<file path="config.mk">
export PLATFORM = ihp-sg13g2
export DESIGN_NAME = data_register
export DESIGN_NICKNAME = d
export VERILOG_FILES = /design/src/rtl/core_pkg.sv /design/src/rtl/data_register_stage.sv /design/src/rtl/data_register.sv
export SDC_FILE = /design/constraint.sdc
export NUM_CORES = 1
export LEC_CHECK = 0
export BUFFER_PORTS_ARGS = -buffer_cell sg13g2_buf_2
export CAP_MARGIN = 20
export CORE_UTILIZATION = 45
export DETAILED_ROUTE_END_ITERATION = 8
export GPL_TIMING_DRIVEN = 0
export HOLD_SLACK_MARGIN = 0.02
export PLACE_DENSITY_LB_ADDON = 0.1
export SLEW_MARGIN = 10
export SYNTH_ARGS = -nofsm -noshare
export SYNTH_HDL_FRONTEND = slang
export SYNTH_SLANG_ARGS = --single-unit
</file>
<file path="constraint.sdc">
create_clock -name clk -period 0.8 [get_ports clk]
set_input_delay 0.04 -clock clk [delete_from_list [all_inputs] [get_ports clk]]
set_output_delay 0.04 -clock clk [all_outputs]
set_load 0.01 [all_outputs]
</file>
<file path="src/rtl/core_pkg.sv">
// core_pkg: shared datapath constants for the core blocks
package core_pkg;
  localparam int WORD_WIDTH = 32;
endpackage

</file>
<file path="src/rtl/data_register_stage.sv">
// data_register_stage: one WIDTH-bit flop with sync active-low reset to RESET_VALUE
module data_register_stage
  import core_pkg::*;
#(
  parameter int WIDTH = WORD_WIDTH,
  parameter logic [WIDTH-1:0] RESET_VALUE = '0
) (
  input  logic             clk,
  input  logic             rst,
  input  logic [WIDTH-1:0] d,
  output logic [WIDTH-1:0] q
);
  always_ff @(posedge clk)
    q <= !rst ? RESET_VALUE : d;
endmodule

</file>
<file path="src/rtl/data_register.sv">
// data_register: STAGES-deep retiming register chain, latency STAGES cycles
module data_register
  import core_pkg::*;
#(
  parameter int WIDTH = WORD_WIDTH,
  parameter int STAGES = 1,
  parameter logic [WIDTH-1:0] RESET_VALUE = '0
) (
  input  logic             clk,
  input  logic             rst,
  input  logic [WIDTH-1:0] data_in,
  output logic [WIDTH-1:0] data_out
);
  if (WIDTH < 1 || STAGES < 1) begin : g_bad_params
    $fatal(1, "data_register: WIDTH and STAGES must be >= 1");
  end
  logic [WIDTH-1:0] chain [STAGES+1];
  assign chain[0] = data_in;
  for (genvar g = 0; g < STAGES; g++) begin : g_stage
    data_register_stage #(
      .WIDTH(WIDTH),
      .RESET_VALUE(RESET_VALUE)
    ) u_stage (
      .clk(clk),
      .rst(rst),
      .d(chain[g]),
      .q(chain[g+1])
    );
  end
  assign data_out = chain[STAGES];
endmodule

</file>
<file path="ihp-sg13g2_excerpts/config.mk">
# From ihp-sg13g2/config.mk (excerpt)
# The design's config.mk overrides what is set with ?=.
export DONT_USE_CELLS += \
sg13g2_lgcp_1 \
sg13g2_sighold \
sg13g2_slgcp_1 \
sg13g2_dfrbp_2
export MIN_ROUTING_LAYER    ?= Metal2
export MAX_ROUTING_LAYER    ?= Metal5
</file>
<file path="ihp-sg13g2_excerpts/tech.lef">
# From ihp-sg13g2/lef/sg13g2_tech.lef (excerpt)
LAYER Metal1
  TYPE ROUTING ;
  DIRECTION HORIZONTAL ;
  PITCH 0.42 ;
  WIDTH 0.16 ;
END Metal1
LAYER Metal2
  TYPE ROUTING ;
  DIRECTION VERTICAL ;
  PITCH 0.48 ;
  WIDTH 0.20 ;
END Metal2
LAYER Metal3
  TYPE ROUTING ;
  DIRECTION HORIZONTAL ;
  PITCH 0.42 ;
  WIDTH 0.20 ;
END Metal3
LAYER Metal4
  TYPE ROUTING ;
  DIRECTION VERTICAL ;
  PITCH 0.48 ;
  WIDTH 0.20 ;
END Metal4
LAYER Metal5
  TYPE ROUTING ;
  DIRECTION HORIZONTAL ;
  PITCH 0.42 ;
  WIDTH 0.20 ;
END Metal5
# From ihp-sg13g2/lef/sg13g2_stdcell.lef (excerpt)
SITE CoreSite
  CLASS CORE ;
  SIZE 0.48 BY 3.78 ;
END CoreSite
</file>
<file path="ihp-sg13g2_excerpts/setRC.tcl">
# From ihp-sg13g2/setRC.tcl (excerpt)
# kohm/um and pF/um, for estimates until the routed wires are extracted.
set_layer_rc -layer Metal2 -resistance 2.53519E-03 -capacitance 1.69121E-04
set_layer_rc -layer Metal3 -resistance 1.54329E-03 -capacitance 1.82832E-04
set_layer_rc -layer Metal4 -resistance 6.31424E-04 -capacitance 1.66454E-04
set_layer_rc -layer Metal5 -resistance 6.84051E-04 -capacitance 8.57431E-05
set_wire_rc -signal -resistance 2.07259E-03 -capacitance 1.73072E-04
set_wire_rc -clock -resistance 2.48603E-03 -capacitance 1.44812E-04
</file>
<file path="ihp-sg13g2_excerpts/cells.lib">
/* An excerpt, not the whole library; the values are those that the flow read. Cells: for some kinds
   of gate, the type with the most total area after synthesis of the first run. Some cells of the
   worst setup path after layout of the first run are included. Some of that path's arcs have their
   delay table, with only the index points near the path's slews and loads. Other cells, attributes
   and tables are omitted. */
/* ihp-sg13g2/lib/sg13g2_stdcell_typ_1p20V_25C.lib */
library (sg13g2_stdcell_typ_1p20V_25C) {
  delay_model : table_lookup;
  capacitive_load_unit (1,pf);
  leakage_power_unit : "1pW";
  time_unit : "1ns";
  voltage_unit : "1V";
  nom_temperature : 25;
  nom_voltage : 1.2;
  operating_conditions (sg13g2_stdcell_typ_1p20V_25C) {
    process : 1;
    temperature : 25;
    voltage : 1.2;
  }
  lu_table_template (TIMING_DELAY_7x7ds1) {
    variable_1 : input_net_transition;
    variable_2 : total_output_net_capacitance;
  }
  cell (sg13g2_and2_1) {
    area : 9.072;
    cell_leakage_power : 137.61;
    pin (X) {
      direction : "output";
      function : "(A*B)";
    }
    pin (A) {
      direction : "input";
      capacitance : 0.00254256;
    }
    pin (B) {
      direction : "input";
      capacitance : 0.00253612;
    }
  }
  cell (sg13g2_buf_2) {
    area : 9.072;
    pin (X) {
      direction : "output";
      function : "A";
      timing () {
        related_pin : "A";
        timing_sense : positive_unate;
        timing_type : combinational;
        cell_rise (TIMING_DELAY_7x7ds1) {
          index_1 ("0.0186, 0.0966");
          index_2 ("0.001, 0.0468, 0.078");
          values ( \
            "0.0560683, 0.126202, 0.169967", \
            "0.0935084, 0.164723, 0.20844" \
          );
        }
      }
    }
    pin (A) {
      direction : "input";
      capacitance : 0.00261926;
    }
  }
  cell (sg13g2_buf_8) {
    area : 23.5872;
    cell_leakage_power : 692.69;
    pin (X) {
      direction : "output";
      function : "A";
    }
    pin (A) {
      direction : "input";
      capacitance : 0.00856578;
    }
  }
  cell (sg13g2_dfrbpq_1) {
    area : 48.9888;
    cell_leakage_power : 510.516;
    pin (Q) {
      direction : "output";
      function : "IQ";
      timing () {
        related_pin : "CLK";
        timing_sense : non_unate;
        timing_type : rising_edge;
        cell_rise (TIMING_DELAY_7x7ds1) {
          index_1 ("0.0186, 0.0966");
          index_2 ("0.001, 0.0234, 0.039");
          values ( \
            "0.156312, 0.221556, 0.264872", \
            "0.193883, 0.259702, 0.303134" \
          );
        }
      }
    }
    pin (CLK) {
      direction : "input";
      capacitance : 0.00276968;
    }
    pin (D) {
      direction : "input";
      capacitance : 0.00141962;
    }
    pin (RESET_B) {
      direction : "input";
      capacitance : 0.00508666;
    }
    ff (IQ,IQN) {
      clear : "RESET_B'";
      clocked_on : "CLK";
      next_state : "D";
    }
  }
  cell (sg13g2_tiehi) {
    area : 7.2576;
    cell_leakage_power : 58.0661;
    pin (L_HI) {
      direction : "output";
      function : "1";
    }
  }
}
</file>
-- Cells and area after synthesis of the first run, for the excerpt's cell types
- instances and area (library cell ; number ; total area (um2)):
    dfrbpq_1 ; 32 ; 1567.6
    and2_1 ; 32 ; 290.3
    buf_8 ; 3 ; 70.8
    tiehi ; 1 ; 7.3
    total ; 68 ; 1936.0

-- Cell delays on the worst setup path of the routed design of the first run
Loads are pin plus wire capacitance. Wire resistance can move a delay away from a plain table lookup.
- path type: register to output
- launch clock arrival: 0.2274 ns
- arcs (library cell ; pins ; edge in and out ; wire delay to the input (ns) ; slew at the input (ns) ; load (pF) ; cell delay (ns) ; output arrival (ns)):
    dfrbpq_1 ; CLK -> Q ; rise -> rise ; 0.0000 ; 0.0465 ; 0.0078 ; 0.1896 ; 0.4170
    buf_2 ; A -> X ; rise -> rise ; 0.0001 ; 0.0417 ; 0.0130 ; 0.0855 ; 0.5026
- arrival: 0.5027 ns
- required time: 0.7600 ns
- setup slack: 0.2573 ns

==> results.yml, run 1 <==
worst_setup_path:
  cp.arrival_ns: 0.50
  crit_start: "g_stage[0].u_stage.q[3]"
  required_ns: 0.76
  max_stage_delay_ns: 0.19
  crit_slowest_cell: "dfrbpq_1"
  crit_family: "flip-flops"
  crit_type: "register to output pin"
  crit_fanout: 1
  start_kind: "register"
  worstPathCellList: "buf_2"
  worstSetupEndpointType: "output pin"
  cp.buffers_inverters: 1
sta:
  finalHoldViolations: 0
  worst_pin_slew_ns: 0.139
  period_share_pct: 67.8
  tns_ns: 0
  slew_headroom_pct: 94.4
  fmax_ghz: 1.84
  fin_crit_ns: 0.543
  grt_setup_unrepaired: "no"
  hold_ws_ns: 0.0853
  drv_fanout: 0
  setup_viol_count_final: 0
  drv_slew: 0
yosys:
  postSynthCellCount: 68
  synth_top_flop_cell: "dfrbpq_1"
  synthTopCellsByCount: "and2_1 (32), dfrbpq_1 (32), buf_8 (3)"
  avgSynthCellArea_sq_um: 28.5
  synth.largest_area_cell: "dfrbpq_1"
  synthTopCellsByArea: "dfrbpq_1 (81%), and2_1 (15%), buf_8 (3.7%), tiehi (0.37%)"
  synthDistinctLibCells: 4
  mappedNetlistArea_sq_um: 1940
  ys_warn_count: 1
  ys_seq_area_share_pct: 81.0
  synth_top_area_share_pct: 81.0
  yosys_register_bits: 32
route:
  wl_metal3_um: 1620
  wl_metal4_um: 39
  detail-route-antenna-nets: 0
  drt_iter0_drc: 25
  wl_metal2_um: 3120
  post_drt_wl_per_cell_um: 22.9
  firstDrtPassIters: 4
  drc_errors: 0
  routed_wirelength_um: 4780
  viasPerCell: 4.14
  dr_total_vias: 865
run_status:
  status: "complete, no violations"
cts:
  cts_made_buffers: 9
  cts_root_buf: "buf_2"
  cts_tree: "done"
  cts.sinks: 32
  htree_num_levels: 3
  clkTransAtPathRegs_ns: 0.05
  post-cts-setup-buffer-count: 0
  cts_max_path_buffers: 2
finish:
  largest_register: "g_stage.u_stage.q"
  drive_above_1_share_pct: 36.8
  stdcell_area_sq_um: 3390
  synthToLayoutAreaGrowth_pct: 75.3
  largest_reg_flops: 32
  reg.largest.list: "g_stage.u_stage.q x32"
  n_antenna_cell: 0
  fin_nets: 245
floorplanning:
  die-area_sq_um: 10100
  chipWidth_um: 101
  rows: 16
  core-area_sq_um: 3950
  die_y_um: 101
  start_util_pct: 49.0
  ios: 66
  tapCellCount: 0
global_routing:
  track_usage_pct: 6.99
  grt_max_degree: 9
  grt_first_pass_wirelength_um: 6850
  first_global_vias: 879
  antenna_found_initial: 0
  overflow: 0
placed_design:
  port_buffers: 65
  dpl_cell_area_sq_um: 2770
  routabilityCongestion: 0.530
  dp_hpwl_um: 3040
power_and_ir_drop:
  p_total_mw: 3.11
  peakVddDrop_mv: 6.95
  p_leak_nw: 70.7
  power_density_nw_per_um2: 917
run:
  drv_cap: 0
hold_path:
  min_from: "rst"
  hold_class: "input pin to register"
where the power goes:
part	total [mW]	switching, mW	internal [mW]
clock network	0.548	0.328	0.220
registers	2.24	0.0128	2.23
logic	0.320	0.113	0.207
total	3.11	0.454	2.66
cell type report:
class / instances / area [sq um]
buffer: 3 / 70.8
fill: 123 / 555
sequential: 32 / 1570
timing repair buffer: 101 / 1150
multi-input combinational: 32 / 290
tie: 32 / 232
clock buffer: 9 / 81.6
layout by cell type, fill, tap and decap left out, drive strengths merged:
master,n
buf,80
dlygate4sd3,33
and2,32
dfrbpq,32
tiehi,32
final timing paths:
kind,to,cells after the start
setup / recovery,data_out[3],1
hold / removal,g_stage[0].u_stage.q[8],3
per-stage QoR:
stage | cells | utilization (%) | setup slack (ns)
final | 209 | 85.9 | 0.257
after global routing | 209 | 85.9 | 0.209
after CTS | 208 | 85.5 | 0.243
after detailed placement | 167 | 70.2 | 0.152
after global placement | 164 | 69.7 | 0.352
after floorplan | 99 | - | 0.517
per-layer routing:
layer / track usage (%) / part of all wire, % / vias up
Metal4: 0.247 / 0.82 / 0
Metal2: 21.5 / 65 / 377
Metal1: - / - / 482
Metal5: 0 / 0 / -
Metal3: 8.03 / 34 / 6
repair_timing:
| action | 4_1_cts | 5_1_grt |
|---|---|---|
| hold buffers | 32 | 1 |
| gates resized for setup | 0 | 0 |
| hold endpoints to repair | 32 | 2 |
kinds of logic (layout without fill, tap and decap cells):
kind of cell | count (synthesis) | count (layout) | synth area share (%)
flip-flops | 32 | 32 | 81.0
AND/OR/NAND/NOR | 32 | 32 | 15.0
buffers and inverters | 3 | 113 | 3.66
other | 1 | 32 | 0.375
Power figures use the tool's default switching activity.
==> run 2, diff against run 1 <==
--- a/config.mk
+++ b/config.mk
@@ -7,7 +7,7 @@
 export LEC_CHECK = 0
 export BUFFER_PORTS_ARGS = -buffer_cell sg13g2_buf_2
 export CAP_MARGIN = 20
-export CORE_UTILIZATION = 45
+export CORE_UTILIZATION = 44
 export DETAILED_ROUTE_END_ITERATION = 8
 export GPL_TIMING_DRIVEN = 0
 export HOLD_SLACK_MARGIN = 0.02
==> results.yml, run 2 (synthesis results as in run 1) <==
finish:
  final_cell_mix: "buf_2 (74), dlygate4sd3_1 (34), and2_1 (32), dfrbpq_1 (32), tiehi (32)"
  final_cells: 210
  fin_nets: 246
  largest_register: "g_stage.u_stage.q"
  fin_util_pct: 80.7
  stdcell_area_sq_um: 3410
  largest_reg_flops: 32
  drive_above_1_share_pct: 36.7
  n_antenna_cell: 0
  reg.largest.list: "g_stage.u_stage.q x32"
  synthToLayoutAreaGrowth_pct: 76.1
  final_common_cell: "buf_2"
sta:
  hold_ws_ns: 0.0776
  drv_slew: 0
  fin_crit_ns: 0.796
  timing.final.ws_setup_ns: 0.00423
  fmax_ghz: 1.26
  slew_headroom_pct: 94.7
  setup_viol_count_final: 0
  grt_setup_unrepaired: "no"
  finalHoldViolations: 0
  period_share_pct: 99.5
  tns_ns: 0
  worst_pin_slew_ns: 0.132
  drv_fanout: 0
route:
  drt_iter0_drc: 23
  firstDrtPassIters: 4
  viasPerCell: 3.93
  dr_total_vias: 825
  post_drt_wl_per_cell_um: 20.5
  routed_wirelength_um: 4320
  detail-route-antenna-nets: 0
  drc_errors: 0
cts:
  clkTransAtPathRegs_ns: 0.05
  ctsResizeCount: 0
  cts_root_buf: "buf_2"
  cts_tree: "done"
  cts.sinks: 32
  post-cts-setup-buffer-count: 0
  cts_max_path_buffers: 2
  htree_num_levels: 3
  cts_made_buffers: 9
power_and_ir_drop:
  pwr-share-clk_pct: 17.6
  p_sw_share_pct: 14.4
  power_density_nw_per_um2: 912
  p_total_mw: 3.11
  comb_power_share_pct: 10.2
  internal_power_mw: 2.66
  p_leak_nw: 83.3
  peakVddDrop_mv: 8.41
  switchingPower_mw: 0.447
  seqPwrFrac_pct: 72.2
hold_path:
  hold_class: "input pin to register"
  whs_path_depth: 3
  worstHoldEndpoint: "g_stage[0].u_stage.q[8]"
  min_from: "rst"
global_routing:
  overflow: 0
  grt_max_degree: 9
  busiest_layer: "Metal2"
  track_usage_pct: 6.34
  antenna_found_initial: 0
  grt_use_metal4_pct: 0
  grt_first_pass_wirelength_um: 6520
  grt_util_metal2_pct: 18.9
  use_metal3_pct: 8.09
  first_global_vias: 877
placed_design:
  dp_hpwl_um: 3010
  port_buffers: 65
  dpl_worst_slack_ns: 0.188
  dp_cells: 167
  routabilityCongestion: 0.510
  dpl_cell_area_sq_um: 2770
run_status:
  status: "complete, no violations"
floorplanning:
  core-area_sq_um: 4230
  tapCellCount: 0
  die-area_sq_um: 10300
  start_util_pct: 45.8
  rows: 17
  chipWidth_um: 101
  die_y_um: 101
  ios: 66
worst_setup_path:
  start_kind: "input pin"
  crit_fanout: 1
  crit_start: "data_in[30]"
  required_ns: 0.92
  crit_type: "input pin to register"
  worstSetupEndpointType: "register"
  cp.arrival_ns: 0.91
run:
  drv_cap: 0
run 2: cell count changes in the layout (fill, tap and decap cells not counted):
| cell | delta |
|---|---|
| dlygate4sd3_1 | +1 |
run 2: power by group through the flow:
stage	logic (mW)	clock network, mW	registers, mW
2_1_floorplan	0.0655	0	2.29
3_3_place_gp	0.204	0	2.27
3_5_place_dp	0.212	0	2.27
4_1_cts	0.313	0.565	2.24
5_1_grt	0.343	0.636	2.24
6_report	0.315	0.548	2.24
run 2: layout make-up:
| cell class | instances | area (sq um) |
|---|---|---|
| flip-flops and latches | 32 | 1570 |
| repair buffers | 102 | 1170 |
| fillers | 160 | 816 |
| multi-input cells | 32 | 290 |
| tie cells | 32 | 232 |
| clock buffers | 9 | 81.6 |
| plain buffers | 3 | 70.8 |
run 2: how the worst max path moves through the flow:
stage / to / slack [ns] / cells past startpoint
3_3_place_gp: g_stage[0].u_stage.q[13] / 0.36 / 3
4_1_cts: g_stage[0].u_stage.q[30] / 0.02 / 4
6_report: g_stage[0].u_stage.q[30] / 0.004 / 4
5_1_grt: g_stage[0].u_stage.q[30] / 0.03 / 4
2_1_floorplan: g_stage[0].u_stage.q[0] / 0.52 / 2
3_5_place_dp: g_stage[0].u_stage.q[26] / 0.19 / 4
run 2: worst max-delay path, cell delays in order:
cell	delay [ns]
dlygate4sd3_1	0.37
buf_2	0.08
and2_1	0.07
dlygate4sd3_1	0.36
run 2: repair_timing:
item | in CTS | in global routing
endpoints found under the setup margin | 0 | 0
hold buffers | 34 | 0
hold endpoints to repair | 32 | 0
run 2: per-layer routing:
layer / wire (um) / up-vias
Metal5: 4 / -
Metal4: 0 / 2
Metal3: 1550 / 2
Metal2: 2760 / 335
Metal1: - / 486
==> run 3, diff against run 2 <==
--- a/config.mk
+++ b/config.mk
@@ -5,9 +5,10 @@
 export SDC_FILE = /design/constraint.sdc
 export NUM_CORES = 1
 export LEC_CHECK = 0
+export ABC_AREA = 1
 export BUFFER_PORTS_ARGS = -buffer_cell sg13g2_buf_2
 export CAP_MARGIN = 20
-export CORE_UTILIZATION = 44
+export CORE_UTILIZATION = 45
 export DETAILED_ROUTE_END_ITERATION = 8
 export GPL_TIMING_DRIVEN = 0
 export HOLD_SLACK_MARGIN = 0.02
==> constraint.sdc (replaced) <==
create_clock -name clk -period 0.85 [get_ports clk]
set_input_delay 0.0425 -clock clk [delete_from_list [all_inputs] [get_ports clk]]
set_output_delay 0.0425 -clock clk [all_outputs]
set_load 0.01 [all_outputs]
==> results.yml, run 3 <==
run_status:
  status: "complete, no violations"
worst_setup_path:
  crit_type: "input pin to register"
  worstPathCellList: "dlygate4sd3_1 -> buf_2 -> nand2_1 -> dlygate4sd3_1 -> inv_1"
  crit_fanout: 1
  start_kind: "input pin"
  crit_slowest_cell: "dlygate4sd3_1"
  max_stage_delay_ns: 0.37
  worstSetupEndpointType: "register"
  cp.arrival_ns: 0.90
  required_ns: 0.95
  crit_top_cell: "dlygate4sd3_1"
yosys:
  ys_seq_area_share_pct: 67.4
  synthTopCellsByCount: "dfrbpq_1 (32), inv_2 (30), nand2_2 (30)"
  synth.most_common_cell: "dfrbpq_1"
  ys_warn_count: 1
  mappedNetlistArea_sq_um: 2330
  postSynthCellCount: 101
  synth_top_area_share_pct: 67.4
  yosys_register_bits: 32
  synth_top_flop_cell: "dfrbpq_1"
  synth.largest_area_cell: "dfrbpq_1"
  synthDistinctLibCells: 7
  avgSynthCellArea_sq_um: 23.0
  synthTopCellsByArea: "dfrbpq_1 (67%), nand2_2 (14%), inv_2 (9.4%), buf_16 (7.8%), nand2_1 (0.62%)"
power_and_ir_drop:
  switchingPower_mw: 0.470
  pwr-share-clk_pct: 22.0
  internal_power_mw: 2.71
  comb_power_share_pct: 11.4
  power_density_nw_per_um2: 829
  p_sw_share_pct: 14.8
  peakVddDrop_mv: 9.18
  seqPwrFrac_pct: 66.6
  p_leak_nw: 104
route:
  firstDrtPassIters: 4
  drc_errors: 0
  drt_iter0_drc: 33
  post_drt_wl_per_cell_um: 20.0
  routed_wirelength_um: 4850
  detail-route-antenna-nets: 0
  dr_total_vias: 898
  viasPerCell: 3.71
hold_path:
  worstHoldEndpoint: "g_stage[0].u_stage.q[11]"
  min_from: "rst"
  whs_path_depth: 4
  hold_class: "input pin to register"
sta:
  grt_setup_unrepaired: "no"
  setup_viol_count_final: 0
  fmax_ghz: 1.25
  tns_ns: 0
  worst_pin_slew_ns: 0.245
  drv_fanout: 0
  drv_slew: 0
  fin_crit_ns: 0.797
  finalHoldViolations: 0
  slew_headroom_pct: 90.2
  period_share_pct: 93.7
  hold_ws_ns: 0.0461
global_routing:
  antenna_found_initial: 0
  track_usage_pct: 6.34
  grt_first_pass_wirelength_um: 7140
  grt_max_degree: 9
  first_global_vias: 977
  overflow: 0
cts:
  ctsResizeCount: 0
  cts_max_path_buffers: 2
  cts_root_buf: "buf_4"
  cts_made_buffers: 9
  htree_num_levels: 3
  clkTransAtPathRegs_ns: 0.04
  post-cts-setup-buffer-count: 0
  cts_tree: "done"
  cts.sinks: 32
floorplanning:
  die_y_um: 107
  tapCellCount: 0
  start_util_pct: 47.8
  ios: 66
  chipWidth_um: 107
  core-area_sq_um: 4870
  rows: 18
  die-area_sq_um: 11400
finish:
  fin_nets: 278
  final_common_cell: "buf_2"
  final_cell_mix: "buf_2 (64), dlygate4sd3_1 (34), dfrbpq_1 (32), tiehi (32)"
  largest_register: "g_stage.u_stage.q"
  largest_reg_flops: 32
  n_antenna_cell: 0
  reg.largest.list: "g_stage.u_stage.q x32"
  drive_above_1_share_pct: 56.6
  synthToLayoutAreaGrowth_pct: 65.1
run:
  drv_cap: 0
placed_design:
  port_buffers: 64
  routabilityCongestion: 0.511
  dp_hpwl_um: 3420
[run 3: changes by cell type in the layout (fill, tap and decap cells not counted), sizes merged]
cell and delta:
and2 -32, inv +32, nand2 +32
[run 3: final cells by class]
class | instances | area, sq um
fillers | 188 | 1030
plain buffers | 4 | 181
clock buffers | 9 | 131
inverters | 32 | 229
multi-input cells | 32 | 341
repair buffers | 101 | 1160
tie cells | 32 | 232
flip-flops and latches | 32 | 1570
[run 3: power by group through the flow]
stage | registers (mW) | logic [mW] | clock network (mW)
after floorplan | 2.15 | 0.114 | 0
after global placement | 2.14 | 0.251 | 0
after detailed placement | 2.14 | 0.262 | 0
after CTS | 2.12 | 0.357 | 0.732
after global routing | 2.12 | 0.392 | 0.792
final | 2.12 | 0.363 | 0.702
[run 3: critical path, delay by kind of cell]
family / cells / cell delay [ns]
AND/OR/NAND/NOR: 1 / 0.04
buffers and inverters: 4 / 0.81
[run 3: cell families (layout without fill, tap and decap cells)]
| group | after synthesis | after routing | share of synthesized area [%] |
|---|---|---|---|
| and+or+nand+nor | 32 | 32 | 14.7 |
| DFF | 32 | 32 | 67.4 |
| buffers and inverters | 36 | 146 | 17.6 |
| other | 1 | 32 | 0.312 |
[run 3: worst max path at each step]
stage,start,end,slack [ns],depth (start not counted)
2_1_floorplan,rst,g_stage[0].u_stage.q[0],0.50,4
3_3_place_gp,rst,g_stage[0].u_stage.q[10],0.49,4
3_5_place_dp,rst,g_stage[0].u_stage.q[13],0.20,5
4_1_cts,data_in[30],g_stage[0].u_stage.q[30],0.07,5
5_1_grt,data_in[30],g_stage[0].u_stage.q[30],0.05,5
6_report,data_in[30],g_stage[0].u_stage.q[30],0.05,5
[run 3: what timing repair did]
item / 4_1_cts / 5_1_grt
endpoints found under the setup margin: 0 / 0
hold buffers: 34 / 0
endpoints found under the hold margin: 32 / 0
[run 3: routing by layer]
metal	up-vias	share of wire, %	wire length [um]	track usage, %
Metal1	549	-	-	-
Metal2	342	66	3190	19.6
Metal3	7	34	1630	7.36
Metal4	0	0.70	34	0
Metal5	-	0	0	0
[run 3: per-stage QoR]
step / instance area, sq um / util [%] / setup WS, ns / power (mW) / instances
CTS: 3840 / 78.9 / 0.0653 / 3.21 / 242
detailed placement: 3150 / 64.8 / 0.203 / 2.40 / 199
finish: 3840 / 78.9 / 0.0532 / 3.18 / 242
global placement: 3130 / 64.4 / 0.487 / 2.39 / 196
floorplan: 2550 / - / 0.503 / 2.27 / 132
global route: 3840 / 78.9 / 0.0478 / 3.30 / 242
